`src/rtl/video_effects_stream.sv`:
```
// video_effects_stream: two-stage pixel-effects pipeline for the video path.
// Stage 1 applies delete / substitute / quantise, stage 2 applies grayscale /
// negative. Effect selection and colour operands are captured at each
// accepted start-of-packet beat, and every stage carries the enable bits
// that apply to its pixel, so a frame never mixes settings.
//
// Handshake: a beat transfers on a port in any cycle where valid && ready
// are both high at the rising edge. A source holding valid keeps its data,
// sop and eop stable until the transfer. in_ready depends combinationally
// on out_ready only; all other outputs come straight from registers.
module video_effects_stream #(
  parameter int R_BITS     = 5,
  parameter int G_BITS     = 6,
  parameter int B_BITS     = 5,
  parameter int QUANT_DROP = 2,
  localparam int PW        = R_BITS + G_BITS + B_BITS
) (
  input  logic          clk,
  input  logic          reset,
  input  logic [4:0]    effect,
  input  logic [PW-1:0] effect_delete_mask,
  input  logic [PW-1:0] effect_key_color,
  input  logic [PW-1:0] effect_substitute_color,
  input  logic [PW-1:0] in_data,
  input  logic          in_valid,
  output logic          in_ready,
  input  logic          in_sop,
  input  logic          in_eop,
  output logic [PW-1:0] out_data,
  output logic          out_valid,
  input  logic          out_ready,
  output logic          out_sop,
  output logic          out_eop,
  output logic          frame_active
);

  // Keeps the upper (W - QUANT_DROP) bits of each channel.
  localparam logic [PW-1:0] QMASK = {
    {(R_BITS-QUANT_DROP){1'b1}}, {QUANT_DROP{1'b0}},
    {(G_BITS-QUANT_DROP){1'b1}}, {QUANT_DROP{1'b0}},
    {(B_BITS-QUANT_DROP){1'b1}}, {QUANT_DROP{1'b0}}
  };

  // Widens a W-bit channel to 8 bits by replicating its MSBs into the LSBs.
  function automatic logic [7:0] expand8(input logic [7:0] c, input int w);
    logic [15:0] cx;
    cx = {8'd0, c};
    return 8'((cx << (8 - w)) | (cx >> (2 * w - 8)));
  endfunction

  // Per-frame configuration captured at the sop beat.
  logic [4:0]    cfg_effect;
  logic [PW-1:0] cfg_mask;
  logic [PW-1:0] cfg_key;
  logic [PW-1:0] cfg_subst;

  // Stage 1 holding register.
  logic          s1_valid;
  logic [PW-1:0] s1_data;
  logic          s1_sop;
  logic          s1_eop;
  logic          s1_gray;
  logic          s1_neg;

  logic          s1_ready;
  logic          s2_ready;
  logic          in_fire;
  logic          out_fire;

  // Stage-1 combinational operands and results.
  logic [4:0]    cur_effect;
  logic [PW-1:0] cur_mask;
  logic [PW-1:0] cur_key;
  logic [PW-1:0] cur_subst;
  logic [PW-1:0] p_del;
  logic [PW-1:0] p_sub;
  logic [PW-1:0] p_q;

  // Stage-2 combinational results.
  logic [R_BITS-1:0] ch_r;
  logic [G_BITS-1:0] ch_g;
  logic [B_BITS-1:0] ch_b;
  logic [7:0]        r8;
  logic [7:0]        g8;
  logic [7:0]        b8;
  logic [15:0]       luma_acc;
  logic [7:0]        luma;
  logic [PW-1:0]     p_gray;
  logic [PW-1:0]     p_neg;

  // A stage accepts when empty or when its content leaves this cycle.
  always_comb begin
    s2_ready = !out_valid || out_ready;
    s1_ready = !s1_valid || s2_ready;
    in_ready = s1_ready;
    in_fire  = in_valid && s1_ready;
    out_fire = out_valid && out_ready;
  end

  // Stage 1: the sop beat already uses the settings it brings with it.
  always_comb begin
    cur_effect = in_sop ? effect                  : cfg_effect;
    cur_mask   = in_sop ? effect_delete_mask      : cfg_mask;
    cur_key    = in_sop ? effect_key_color        : cfg_key;
    cur_subst  = in_sop ? effect_substitute_color : cfg_subst;
    p_del = cur_effect[0] ? (in_data & ~cur_mask) : in_data;
    p_sub = (cur_effect[1] && (p_del == cur_key)) ? cur_subst : p_del;
    p_q   = cur_effect[2] ? (p_sub & QMASK) : p_sub;
  end

  // Stage 2: BT.601-style luma on 8-bit expanded channels, then optional invert.
  always_comb begin
    ch_r     = s1_data[PW-1 -: R_BITS];
    ch_g     = s1_data[B_BITS +: G_BITS];
    ch_b     = s1_data[B_BITS-1:0];
    r8       = expand8(8'(ch_r), R_BITS);
    g8       = expand8(8'(ch_g), G_BITS);
    b8       = expand8(8'(ch_b), B_BITS);
    luma_acc = 16'd77 * {8'd0, r8} + 16'd150 * {8'd0, g8} + 16'd29 * {8'd0, b8};
    luma     = luma_acc[15:8];
    p_gray   = s1_gray ? {luma[7 -: R_BITS], luma[7 -: G_BITS], luma[7 -: B_BITS]}
                       : s1_data;
    p_neg    = s1_neg ? ~p_gray : p_gray;
  end

  // Capture the frame configuration on every accepted sop beat.
  always_ff @(posedge clk or negedge reset) begin
    if (!reset) begin
      cfg_effect <= '0;
      cfg_mask   <= '0;
      cfg_key    <= '0;
      cfg_subst  <= '0;
    end else if (in_fire && in_sop) begin
      cfg_effect <= effect;
      cfg_mask   <= effect_delete_mask;
      cfg_key    <= effect_key_color;
      cfg_subst  <= effect_substitute_color;
    end
  end

  // Stage 1 register: loads the processed input beat with its stage-2 enables.
  always_ff @(posedge clk or negedge reset) begin
    if (!reset) begin
      s1_valid <= 1'b0;
      s1_data  <= '0;
      s1_sop   <= 1'b0;
      s1_eop   <= 1'b0;
      s1_gray  <= 1'b0;
      s1_neg   <= 1'b0;
    end else if (s1_ready) begin
      s1_valid <= in_valid;
      if (in_valid) begin
        s1_data <= p_q;
        s1_sop  <= in_sop;
        s1_eop  <= in_eop;
        s1_gray <= cur_effect[3];
        s1_neg  <= cur_effect[4];
      end
    end
  end

  // Stage 2 register: drives the output port and holds it during stalls.
  always_ff @(posedge clk or negedge reset) begin
    if (!reset) begin
      out_valid <= 1'b0;
      out_data  <= '0;
      out_sop   <= 1'b0;
      out_eop   <= 1'b0;
    end else if (s2_ready) begin
      out_valid <= s1_valid;
      if (s1_valid) begin
        out_data <= p_neg;
        out_sop  <= s1_sop;
        out_eop  <= s1_eop;
      end
    end
  end

  // Output-side frame tracking; a single-beat frame never raises the flag.
  always_ff @(posedge clk or negedge reset) begin
    if (!reset) begin
      frame_active <= 1'b0;
    end else if (out_fire) begin
      if (out_eop)      frame_active <= 1'b0;
      else if (out_sop) frame_active <= 1'b1;
    end
  end

endmodule

```
`config.mk`:
```
export PLATFORM = ihp-sg13g2
export DESIGN_NAME = video_effects_stream
export DESIGN_NICKNAME = d
export VERILOG_FILES = /design/src/rtl/video_effects_stream.sv
export SDC_FILE = /design/constraint.sdc
export NUM_CORES = 1
export LEC_CHECK = 0
export ABC_AREA = 0
export BUFFER_PORTS_ARGS = -buffer_cell sg13g2_buf_2
export CELL_PAD_IN_SITES_DETAIL_PLACEMENT = 0
export CELL_PAD_IN_SITES_GLOBAL_PLACEMENT = 2
export CORE_MARGIN = 22
export CORE_UTILIZATION = 39
export DETAILED_ROUTE_END_ITERATION = 8
export HOLD_SLACK_MARGIN = 0.02
export PLACE_DENSITY_LB_ADDON = 0.12
export REMOVE_ABC_BUFFERS = 1
export SLEW_MARGIN = 40
export SYNTH_ARGS = -nofsm -noshare
export SYNTH_HDL_FRONTEND = slang
export SYNTH_SLANG_ARGS = --single-unit
```
`constraint.sdc`:
```
create_clock -name clk -period 3.5 [get_ports clk]
set_input_delay 0.35 -clock clk [delete_from_list [all_inputs] [get_ports clk]]
set_output_delay 0.35 -clock clk [all_outputs]
set_load 0.05 [all_outputs]
```
==> Word-level counts from Yosys, hierarchy flattened <==
Index checks and enable logic that the tools add are counted.
{ "totals": {"register_bits": 94, "in_bits": 75, "elab_cells": 50} }
{ "op_classes": {"n_addsub": 2, "mul": 3, "eq_ne": 1, "mux": 11, "bitwise": 6, "n_reduce_logical": 12} }
{ "ops": {"columns": ["cell", "count"], "rows": [
  ["$mux W16", 7],
  ["$not A16 Y16", 2],
  ["$mul A7 B8 Y15 const A", 2],
  ["$add A15 B16 Y16", 1],
  ["$add A16 B13 Y16", 1],
  ["$and A16 B16 Y16", 1],
  ["$eq A16 B16 Y1", 1],
  ["$or A8 B3 Y8", 2],
  ["$mul A5 B8 Y13 const A", 1],
  ["$mux W13", 1],
  ["$or A8 B2 Y8", 1],
  ["$reduce_and A2 Y1", 3],
  ["$mux W5", 1],
  ["$logic_and A1 B1 Y1", 4],
  ["$logic_not A1 Y1", 2],
  ["$logic_or A1 B1 Y1", 2],
  ["$mux W1", 2],
  ["$reduce_bool A2 Y1", 1]
]} }

==> Depth between registers and ports, before layout <==
Gate-level depths: netlist of run 1.
{ "depth": {"depth_word": 8, "ltp_mapped": 22, "depth_no_buf": 16} }

==> Worst setup path after synthesis of run 1 <==
Ideal clock, no wire load.
{ "synth_timing": {"kind": "register to register", "from": "reg s1_data[9]", "to": "reg out_data[10]", "setup_time_ns": 0.128, "arrival_ns": 2.502, "t_required_ns": 3.372, "path_slack_ns": 0.870, "path_stages_with_launch": 22, "path_buffers": 5, "period_less_slack_ns": 2.630, "path_cell_list": "dfrbpq_1 -> buf_16 -> and2_1 -> buf_2 -> a21o_1 -> a221oi_1 -> buf_2 -> mux2_1 -> a22oi_1 -> a21o_1 -> nand3_1 -> and3_1 -> buf_2 -> o21ai_1 -> a22oi_1 -> nor4_1 -> a221oi_1 -> buf_4 -> a221oi_1 -> o21ai_1 -> xnor2_1 -> o21ai_1"} }
{ "synth_between": {"elab_chain_len": 7} }
{ "synth_rtl": {"columns": ["element", "line_no", "rtl"], "rows": [
  ["from (decl)", "59", "logic [PW-1:0] s1_data;"],
  ["from (signal assigned)", "153", "s1_data <= p_q;"],
  ["$or A8 B2 Y8 *", "48", "return 8'((cx << (8 - w)) | (cx >> (2 * w - 8)));"],
  ["$mul A7 B8 Y15 *", "119", "luma_acc = 16'd77 * {8'd0, r8} + 16'd150 * {8'd0, g8} + 16'd29 * {8'd0, b8};"],
  ["$add A15 B16 Y16 *", "119", null],
  ["$add A16 B13 Y16 *", "119", null],
  ["$mux W16 *", "121", "p_gray = s1_gray ? {luma[7 -: R_BITS], luma[7 -: G_BITS], luma[7 -: B_BITS]}"],
  ["$not A16 Y16", "123", "p_neg = s1_neg ? ~p_gray : p_gray;"],
  ["$mux W16 *", "123", null],
  ["to (signal assigned)", "172", "out_data <= p_neg;"],
  ["to (decl)", "29", "output logic [PW-1:0] out_data,"]
]} }
Every way passes the cells marked *; elsewhere a longest branch is shown, timed or not.
A chain may end at the register's enable or synchronous reset.

==> Worst setup path after layout of run 1 <==
{ "layout_timing": {"from": "reg s1_data[10]", "to": "reg out_data[15]"} }
Same word-level chain as after synthesis.

==> results of run 1 <==
==> metal layers <==
metal   GRT usage, %  up-vias  wire length, µm  part of all wire [%]
Metal5             0        -                6                 0.014
Metal3          14.6      153            19900                    48
Metal2          20.2     4260            20800                    50
Metal1             -     4815                -                     -
Metal4         0.135        2             1200                   2.9
==> flip-flops by register name, summed over array words and instances, names as in the netlist <==
signal	flops
out_valid	1
frame_active	1
s1_eop	1
s1_data	16
out_data	16
out_sop	1
cfg_key	16
s1_gray	1
out_eop	1
cfg_effect	5
s1_valid	1
s1_neg	1
s1_sop	1
cfg_mask	16
cfg_subst	16
==> through the flow <==
step                      instances  utilization (%)  cell area, µm²  setup slack (ns)  TNS [ns]
after floorplan                1151                -           15900             0.310         0
after global placement         1407             41.4           18000             0.219         0
after global routing           1442             43.5           18900          -0.00310  -0.00453
final                          1442             43.5           18900             0.265         0
after CTS                      1426             43.2           18800             0.161         0
after detailed placement       1407             41.4           18000             0.156         0
==> cell usage in the layout (no fill, tap or decap), drive strengths merged <==
| master | synthesis | final |
|---|---|---|
| nor4 | 14 | 14 |
| a221oi | 24 | 24 |
| inv | 29 | 31 |
| or4 | 4 | 4 |
| o21ai | 126 | 126 |
| nand3 | 35 | 35 |
| and3 | 6 | 6 |
| xnor2 | 112 | 112 |
| nand3b | 6 | 6 |
| a21oi | 98 | 98 |
| dfrbpq | 94 | 94 |
| xor2 | 26 | 26 |
| and2 | 32 | 32 |
| a21o | 22 | 22 |
| buf | 112 | 289 |
| a22oi | 53 | 53 |
| or2 | 17 | 17 |
| nor2 | 88 | 88 |
| mux4 | 1 | 1 |
| nand2 | 135 | 135 |
| nand4 | 16 | 16 |
| or3 | 12 | 12 |
| mux2 | 100 | 100 |
| and4 | 6 | 6 |
| nand2b | 36 | 36 |
| nor3 | 22 | 22 |
| nor2b | 37 | 37 |
==> critical path, delay by kind of cell, from the launching register on <==
kind / cells / cell delay [ns]
muxes: 1 / 0.24
and+or+nand+nor: 5 / 0.71
AOI/OAI and AO/OA: 9 / 1.22
DFF: 1 / 0.26
xor gates and xnor gates: 1 / 0.10
buffers and inverters: 4 / 0.55
==> timing repair <==
action | in CTS | in global routing
endpoints found under the setup margin | 0 | 15
hold endpoints to repair | 0 | 0
setup buffers | 0 | 16
gates resized for setup | 0 | 3
==> where the power goes <==
part / internal [mW] / switching, mW / total [mW]
registers: 1.77 / 0.109 / 1.88
clock network: 0.686 / 0.335 / 1.02
logic: 1.54 / 2.08 / 3.62
total: 4.00 / 2.52 / 6.52
==> worst min path at each step <==
| stage | from | end | slack [ns] | cells past startpoint |
|---|---|---|---|---|
| finish | in_valid | s1_valid$_DFFE_PN0P_ | 0.23 | 2 |
| CTS | in_valid | s1_valid$_DFFE_PN0P_ | 0.20 | 2 |
| global placement | frame_active$_DFFE_PN0P_ | frame_active$_DFFE_PN0P_ | 0.27 | 2 |
| floorplan | s1_sop$_DFFE_PN0P_ | s1_sop$_DFFE_PN0P_ | 0.27 | 2 |
| detailed placement | out_data[5]$_DFFE_PN0P_ | out_data[5]$_DFFE_PN0P_ | 0.28 | 2 |
| global route | in_valid | s1_valid$_DFFE_PN0P_ | 0.20 | 2 |
==> logic make-up (layout without fill, tap and decap cells) <==
group,after synthesis,after routing
DFF,94,94
buffers and inverters,141,320
and+or+nand+nor,466,466
AOI/OAI and AO/OA,323,323
muxes,101,101
xor gates and xnor gates,138,138
==> synth_stat cells (3+ instances only) <==
| cell | number |
|---|---|
| nand2_1 | 134 |
| o21ai_1 | 126 |
| xnor2_1 | 112 |
| mux2_1 | 99 |
| a21oi_1 | 96 |
| dfrbpq_1 | 94 |
| nor2_1 | 87 |
| buf_1 | 54 |
| a22oi_1 | 53 |
| nand2b_1 | 36 |
| nand3_1 | 35 |
| nor2b_1 | 35 |
| and2_1 | 32 |
| buf_2 | 28 |
| inv_1 | 26 |
| xor2_1 | 26 |
| a221oi_1 | 24 |
| buf_4 | 23 |
| a21o_1 | 21 |
| nor3_1 | 20 |
| or2_1 | 17 |
| nand4_1 | 16 |
| nor4_1 | 13 |
| or3_1 | 12 |
| and3_1 | 6 |
| and4_1 | 6 |
| nand3b_1 | 6 |
| buf_8 | 4 |
| or4_1 | 4 |
| buf_16 | 3 |
==> cell type report <==
cell class              count  area (µm²)  share of cell area, %
multi-input cells        1028       11200                   59.0
clock inverters             2        10.9                 0.0575
repair buffers            272        2220                   11.7
flip-flops and latches     94        4600                   24.3
inverters                  29         167                  0.882
clock buffers              17         749                   3.96
==> reports/qor.yml, run 1 <==
synthMuxAreaShare_pct: 10.8
die_h_um: 254
synth_compound_area_share_pct: 18.9
cp-start-kind: "flop"
synth.avg_cell_area_um2: 13.6
setup_viol: 0
worstRegToRegCells: 20
rr_endpoint: "out_data[15]$_DFFE_PN0P_"
period_share_pct: 92.4
antenna_cells: 0
finalHoldViolCount: 0
cts.sinks: 94
first_pass_iters: 4
synthXorXnorAreaFrac_pct: 11.7
cts_buffers: 17
cp_slowest_cell: "dfrbpq_1"
p_leak_nw: 1620
nets: 1517
synthToLayoutAreaGrowth_pct: 10.4
syn_area_um2: 17100
grt_overflow: 0
fin_skew_ns: 0.0116
initial_utilization_pct: 39.4
nFillCells: 2794
yosys.area.top_type: "dfrbpq_1"
violations: "max-fanout violations"
ant_nets: 0
core-area_um2: 43500
io_pins: 96
globalplace.congestion: 0.544
crit_start: "s1_data[10]$_DFFE_PN0P_"
worst_pin_slew_ns: 0.396
die_w_um: 254
ir_drop_mv: 13.2
rrSetupSlack_ns: 0.27
grt_pass1_wl_mm: 64.4
floorplan.rows: 55
layout-drive-gt1-share_pct: 11.2
max_cap_viol_count: 0
yosys.area.top_type_share_pct: 26.9
crit_type: "flop to flop"
grt_pass1_vias: 9712
insertion_delay_ns: 0.30
cts_buffer_depth: 2
drc: 0
grt_max_degree: 17
ys_ff_latch: 94
max-slew-margin-rel_pct: 84.2
synth-main-ff-cell: "dfrbpq_1"
final-max-slew-violation-count: 0
arrival_ns: 3.40
cp-end-kind: "flop"
path_cells: "buf_2, buf_1, nand3_1, and4_1, a221oi_1, mux2_1, a22oi_1, a21oi_1, nor3_1, nor3_2, o21ai_1, a22oi_1, nor4_1, a221oi_1, buf_2, a221oi_1, buf_2, o21ai_1, xnor2_1, o21ai_1"
cts_tree: "built"
yosysWarnings: 1
regToRegStartpoint: "s1_data[10]$_DFFE_PN0P_"
powerDensity_nw_per_um2: 344
ys_seq_area_share_pct: 26.9
post-route-min-period_ns: 3.23
status: "finished with violations"
h-tree-depth: 4
hold_path_class: "input port to flop"
nWellTaps: 0
worstSetupEndpoint: "out_data[15]$_DFFE_PN0P_"
synth_simple_gate_area_share_pct: 23.7
wl_mm: 41.9
fin_hold_ws_ns: 0.231
cts.hold.buffers_added: 0
synthCells: 1263
dr.first_iter.drc_count: 461
critPathRequiredTime_ns: 3.66
num_vias: 9230
fanout_violations: 1
die_area_um2: 64400
synthDistinctLibCells: 41
hpwl_mm: 34.9
grt.total_usage_pct: 8.60
p_total_mw: 6.52
crit_fanout: 8
clockRootBuffer: "buf_8"
ys_top_cells_by_area: "dfrbpq_1 (27%), mux2_1 (10%), xnor2_1 (9.5%), o21ai_1 (6.7%), nand2_1 (5.7%)"
synth_comb_area_leader: "simple AND/OR/NAND/NOR gates"
fmax_mhz: 309
cp_slowest_stage_delay_ns: 0.26
antenna_found_initial: 0
port_buffers: 95
wire_per_inst_um: 29.1
vias_per_cell: 6.40
cts.clk_slew.worst_paths_ns: 0.03
(Power assumes the default switching activity.)
==> run 2: changes to the inputs <==
==> constraint.sdc (replaced) <==
create_clock -name clk -period 3.7 [get_ports clk]
set_input_delay 0.37 -clock clk [delete_from_list [all_inputs] [get_ports clk]]
set_output_delay 0.37 -clock clk [all_outputs]
set_load 0.05 [all_outputs]
==> reports/qor.yml, run 2 (synthesis gave the netlist of run 1 again) <==
status: "finished with violations"  # unchanged
violations: "max-fanout violations"  # unchanged
insertion_delay_ns: 0.30  # about the same
pwr-share-seq_pct: 29.3  # was 28.9%
fin_skew_ns: 0.0115  # was 0.0116 ns
drc: 0  # unchanged
intPower_mw: 3.74  # was 4.00 mW
worstRegToRegCells: 19  # was 20
fin_util_pct: 43.2  # was 43.5%
ir_drop_mv: 18.2  # was 13.2 mV
cts.sinks: 94  # unchanged
first_pass_iters: 5  # was 4
worstHoldStart: "in_valid"  # unchanged
core-area_um2: 43500  # unchanged
fmax_mhz: 304  # was 309 MHz
wl_mm: 42.0  # was 41.9 mm
switching_share_pct: 38.7  # about the same
die_area_um2: 64400  # unchanged
grt_pass1_wl_mm: 64.5  # was 64.4 mm
cts_buffer_depth: 2  # unchanged
port_buffers: 95  # unchanged
cts_buffers: 17  # unchanged
num_vias: 9219  # was 9230
synthToLayoutAreaGrowth_pct: 9.52  # was 10.4%
layout_common_cells: "buf_1 (145), nand2_1 (134), o21ai_1 (126), xnor2_1 (112), buf_2 (109)"  # was buf_1 (143), nand2_1 (134), buf_2 (128), o21ai_1 (126), xnor2_1 (112)
critPathRequiredTime_ns: 3.87  # was 3.66 ns
fanout_violations: 1  # unchanged
post-route-min-period_ns: 3.29  # was 3.23 ns
globalplace.congestion: 0.552  # was 0.544
nWellTaps: 0  # unchanged
layout_commonest_cell: "buf_1"  # unchanged
period_share_pct: 89.0  # was 92.4%
cp-start-kind: "flop"  # unchanged
p_total_mw: 6.10  # was 6.52 mW
comb_power_share_pct: 54.8  # was 55.5%
regToRegStartpoint: "s1_data[9]$_DFFE_PN0P_"  # was s1_data[10]$_DFFE_PN0P_
crit_type: "flop to flop"  # unchanged
clock_power_share_pct: 15.9  # was 15.7%
h-tree-depth: 4  # unchanged
antenna_found_initial: 0  # unchanged
finalHoldViolCount: 0  # unchanged
fin_hold_ws_ns: 0.254  # was 0.231 ns
dr.first_iter.drc_count: 447  # was 461
p_sw_mw: 2.36  # was 2.52 mW
floorplan.rows: 55  # unchanged
crit_fanout: 8  # unchanged
max-slew-margin-rel_pct: 83.3  # was 84.2%
cp-end-kind: "flop"  # unchanged
die_w_um: 254  # unchanged
grt_pass1_vias: 9709  # was 9712
arrival_ns: 3.46  # was 3.40 ns
worst_pin_slew_ns: 0.419  # was 0.396 ns
io_pins: 96  # unchanged
initial_utilization_pct: 39.4  # unchanged
antenna_cells: 0  # unchanged
grt.total_usage_pct: 8.62  # was 8.60%
final-max-slew-violation-count: 0  # unchanged
die_h_um: 254  # unchanged
ant_nets: 0  # unchanged
hpwl_mm: 34.9  # about the same
min_delay_path_depth: 2  # unchanged
setup_viol: 0  # unchanged
max_cap_viol_count: 0  # unchanged
nets: 1501  # was 1517
layout-drive-gt1-share_pct: 10.0  # was 11.2%
clockRootBuffer: "buf_8"  # unchanged
holdPathEnd: "s1_valid$_DFFE_PN0P_"  # unchanged
cts_tree: "built"  # unchanged
place_ws_ns: 0.314  # was 0.156 ns
cts.clk_slew.worst_paths_ns: 0.03  # about the same
rr_endpoint: "out_data[4]$_DFFE_PN0P_"  # was out_data[15]$_DFFE_PN0P_
grt_max_degree: 17  # unchanged
rsz0062_at_grt: "no"
wire_per_inst_um: 29.5  # was 29.1 µm
powerDensity_nw_per_um2: 325  # was 344 nW/µm²
tns_ns: 0  # unchanged
rrSetupSlack_ns: 0.41  # was 0.27 ns
grt_overflow: 0  # unchanged
vias_per_cell: 6.46  # was 6.40
setup_slack_ns: 0.408  # was 0.265 ns
p_leak_nw: 1620  # about the same
hold_path_class: "input port to flop"  # unchanged
## run 2: critical path: stages, from the launching register on
cell and delay [ns]:
dfrbpq_1 0.25, buf_2 0.17, buf_1 0.18, nor2b_2 0.21, a221oi_1 0.13, o21ai_1 0.27
o21ai_1 0.12, a22oi_1 0.17, a21o_1 0.18, a21oi_1 0.11, nor3_2 0.17, or3_1 0.13
a22oi_1 0.09, nor4_1 0.17, a221oi_1 0.11, buf_2 0.14, a221oi_1 0.24, o21ai_1 0.13
xnor2_1 0.11, o21ai_1 0.09
## run 2: metal layers
metal   routed length, µm  vias to the layer above  global-route usage [%]  share of wire, %
Metal1                  -                     4788                       -                 -
Metal2              21200                     4271                    20.4                50
Metal3              19900                      160                    14.5                47
Metal4                965                        0                   0.149               2.3
Metal5                  0                        -                       0                 0
## run 2: power by group through the flow
stage	Clock [mW]	Combinational [mW]	Sequential [mW]
after floorplan	0	2.30	1.98
after global placement	0	3.32	1.80
after detailed placement	0	3.33	1.80
after CTS	0.990	3.34	1.79
after global routing	1.03	3.73	1.81
final	0.973	3.34	1.79
## run 2: area by class of cell
cell class	count	area [µm²]
Clock buffer	17	749
Clock inverter	2	10.9
Fill cell	2795	24700
Inverter	29	167
Multi-Input combinational cell	1028	11200
Sequential cell	94	4600
Timing Repair Buffer	256	2080
## run 2: worst max path at each step
stage,from,to,cells after the start
after global routing,s1_data[3]$_DFFE_PN0P_,out_data[2]$_DFFE_PN0P_,20
final,s1_data[9]$_DFFE_PN0P_,out_data[4]$_DFFE_PN0P_,19
after detailed placement,s1_data[9]$_DFFE_PN0P_,out_data[4]$_DFFE_PN0P_,19
after CTS,s1_data[15]$_DFFE_PN0P_,out_data[6]$_DFFE_PN0P_,18
after global placement,s1_data[15]$_DFFE_PN0P_,out_data[4]$_DFFE_PN0P_,18
after floorplan,s1_data[9]$_DFFE_PN0P_,out_data[0]$_DFFE_PN0P_,16
## run 2: timing repair
| item | in CTS | in global routing |
|---|---|---|
| resized for setup | 0 | 3 |
| setup buffers | 0 | 6 |
| endpoints found under the setup margin | 0 | 15 |
| hold buffers | 0 | 0 |
## run 2: through the flow
step | std cells | area, µm²
4_1_cts | 1420 | 18700
3_3_place_gp | 1401 | 18000
5_1_grt | 1426 | 18800
2_1_floorplan | 1151 | 15900
3_5_place_dp | 1401 | 18000
6_report | 1426 | 18800
==> run 3: changes to the inputs <==
--- a/config.mk
+++ b/config.mk
@@ -10,7 +10,7 @@
 export CELL_PAD_IN_SITES_DETAIL_PLACEMENT = 0
 export CELL_PAD_IN_SITES_GLOBAL_PLACEMENT = 2
 export CORE_MARGIN = 22
-export CORE_UTILIZATION = 39
+export CORE_UTILIZATION = 30
 export DETAILED_ROUTE_END_ITERATION = 8
 export HOLD_SLACK_MARGIN = 0.02
 export PLACE_DENSITY_LB_ADDON = 0.12
==> reports/qor.yml, run 3 (synthesis gave the netlist of run 1 again) <==
cp-start-kind: "flop"  # unchanged
cts_buffers: 17  # unchanged
grt_max_degree: 17  # unchanged
nFillCells: 3904  # was 2795
insertion_delay_ns: 0.31  # was 0.30 ns
wire_per_inst_um: 31.8  # was 29.5 µm
post-route-min-period_ns: 3.33  # was 3.29 ns
initial_utilization_pct: 30.2  # was 39.4%
rsz0062_at_grt: "no"  # unchanged
rrSetupSlack_ns: 0.37  # was 0.41 ns
layout_commonest_cell: "buf_1"  # unchanged
rr_endpoint: "out_data[10]$_DFFE_PN0P_"  # was out_data[4]$_DFFE_PN0P_
hpwl_mm: 37.8  # was 34.9 mm
globalplace.congestion: 0.529  # was 0.552
ir_drop_mv: 4.70  # was 18.2 mV
fin_skew_ns: 0.0119  # was 0.0115 ns
status: "finished with violations"  # unchanged
crit_fanout: 8  # unchanged
cts_tree: "built"  # unchanged
cts_setup_buffers: 0  # unchanged
cp-end-kind: "flop"  # unchanged
clockRootBuffer: "buf_8"  # unchanged
synthToLayoutAreaGrowth_pct: 9.58  # was 9.52%
intPower_mw: 3.74  # about the same
grt_overflow: 0  # unchanged
p_leak_nw: 2440  # was 1620 nW
fin_area_um2: 18800  # about the same
h-tree-depth: 4  # unchanged
max_cap_viol_count: 0  # unchanged
pwr-share-seq_pct: 29.2  # was 29.3%
antenna_found_initial: 0  # unchanged
powerDensity_nw_per_um2: 326  # was 325 nW/µm²
dr.first_iter.drc_count: 378  # was 447
finalHoldViolCount: 0  # unchanged
comb_power_share_pct: 54.9  # was 54.8%
p_sw_mw: 2.38  # was 2.36 mW
final-max-slew-violation-count: 0  # unchanged
arrival_ns: 3.51  # was 3.46 ns
antenna_cells: 0  # unchanged
fanout_violations: 1  # unchanged
critPathRequiredTime_ns: 3.88  # was 3.87 ns
crit_type: "flop to flop"  # unchanged
switching_share_pct: 38.9  # was 38.7%
grt_pass1_wl_mm: 68.1  # was 64.5 mm
die_area_um2: 80100  # was 64400 µm²
cts.clk_slew.worst_paths_ns: 0.03  # about the same
cts.repair.resized: 0  # unchanged
cts.sinks: 94  # unchanged
core-area_um2: 56800  # was 43500 µm²
violations: "max-fanout violations"  # unchanged
cts_buffer_depth: 2  # unchanged
die_w_um: 283  # was 254 µm
grt.total_usage_pct: 7.43  # was 8.62%
crit_start: "s1_data[7]$_DFFE_PN0P_"  # was s1_data[9]$_DFFE_PN0P_
cts.hold.buffers_added: 0  # unchanged
worstSetupEndpoint: "out_data[10]$_DFFE_PN0P_"  # was out_data[4]$_DFFE_PN0P_
setup_viol: 0  # unchanged
num_vias: 9192  # was 9219
worst_pin_slew_ns: 0.523  # was 0.419 ns
drc: 0  # unchanged
max-slew-margin-rel_pct: 79.2  # was 83.3%
io_pins: 96  # unchanged
die_h_um: 283  # was 254 µm
regToRegStartpoint: "s1_data[7]$_DFFE_PN0P_"  # was s1_data[9]$_DFFE_PN0P_
layout_common_cells: "buf_1 (146), nand2_1 (134), o21ai_1 (126), xnor2_1 (112), buf_2 (107)"  # was buf_1 (145), nand2_1 (134), o21ai_1 (126), xnor2_1 (112), buf_2 (109)
placed_area_um2: 18000  # about the same
port_buffers: 95  # unchanged
worstRegToRegCells: 19  # unchanged
first_pass_iters: 4  # was 5
period_share_pct: 90.1  # was 89.0%
fmax_mhz: 300  # was 304 MHz
hold_path_class: "input port to flop"  # unchanged
floorplan.rows: 63  # was 55
layout-drive-gt1-share_pct: 9.89  # was 10.0%
nets: 1501  # unchanged
fin_hold_ws_ns: 0.238  # was 0.254 ns
vias_per_cell: 6.45  # was 6.46
clock_power_share_pct: 15.9  # about the same
p_total_mw: 6.12  # was 6.10 mW
wl_mm: 45.3  # was 42.0 mm
tns_ns: 0  # unchanged
nWellTaps: 0  # unchanged
grt_pass1_vias: 9655  # was 9709
ant_nets: 0  # unchanged
-- run 3: cell count changes in the layout (fill, tap and decap cells not counted) --
cell | previous run | this run
buf_2 | 109 | 107
buf_8 | 2 | 3
nor2b_1 | 34 | 35
buf_1 | 145 | 146
nor2b_2 | 3 | 2
-- run 3: worst max-delay path, stage by stage (launching register included) --
cell	delay [ns]
dfrbpq_1	0.25
buf_1	0.20
buf_1	0.19
xnor2_1	0.11
a221oi_1	0.37
buf_1	0.18
nor2_1	0.04
or4_1	0.25
and3_1	0.11
nor3_1	0.18
nor3_2	0.10
o21ai_1	0.13
a22oi_1	0.12
nor4_1	0.17
a221oi_1	0.10
buf_2	0.14
a221oi_1	0.24
o21ai_1	0.13
xnor2_1	0.11
o21ai_1	0.09
-- run 3: layout make-up --
type	count	area, µm²	share of cell area, %
Sequential cell	94	4600	24.5
Timing Repair Buffer	256	2090	11.1
Inverter	29	167	0.888
Clock inverter	2	10.9	0.0579
Clock buffer	17	749	3.99
Multi-Input combinational cell	1028	11200	59.4
-- run 3: metal layers --
metal   vias up  global-route usage, %  wire (µm)
Metal3      104                   12.4      21200
Metal5        -                      0         20
Metal1     4790                      -          -
Metal2     4296                   17.9      23400
Metal4        2                      0        700
-- run 3: power by group through the flow --
| stage | Clock (mW) | Combinational (mW) | Sequential, mW |
|---|---|---|---|
| after detailed placement | 0 | 3.38 | 1.80 |
| after CTS | 0.996 | 3.39 | 1.79 |
| after global routing | 1.03 | 3.78 | 1.81 |
| after global placement | 0 | 3.39 | 1.80 |
| after floorplan | 0 | 2.30 | 1.98 |
| final | 0.975 | 3.36 | 1.79 |
-- run 3: worst min-delay path by stage --
stage / endpoint / startpoint / cells past startpoint
3_5_place_dp: out_data[6]$_DFFE_PN0P_ / out_data[6]$_DFFE_PN0P_ / 2
2_1_floorplan: s1_sop$_DFFE_PN0P_ / s1_sop$_DFFE_PN0P_ / 2
5_1_grt: s1_valid$_DFFE_PN0P_ / in_valid / 2
4_1_cts: s1_valid$_DFFE_PN0P_ / in_valid / 2
3_3_place_gp: out_data[6]$_DFFE_PN0P_ / out_data[6]$_DFFE_PN0P_ / 2
6_report: s1_valid$_DFFE_PN0P_ / in_valid / 2
-- run 3: stage by stage --
step / instances / worst slack, ns / util [%]
after floorplan: 1151 / 0.510 / -
after global placement: 1402 / 0.308 / 31.6
after detailed placement: 1402 / 0.322 / 31.6
after CTS: 1421 / 0.298 / 33.0
after global routing: 1426 / 0.00182 / 33.1
final: 1426 / 0.366 / 33.1
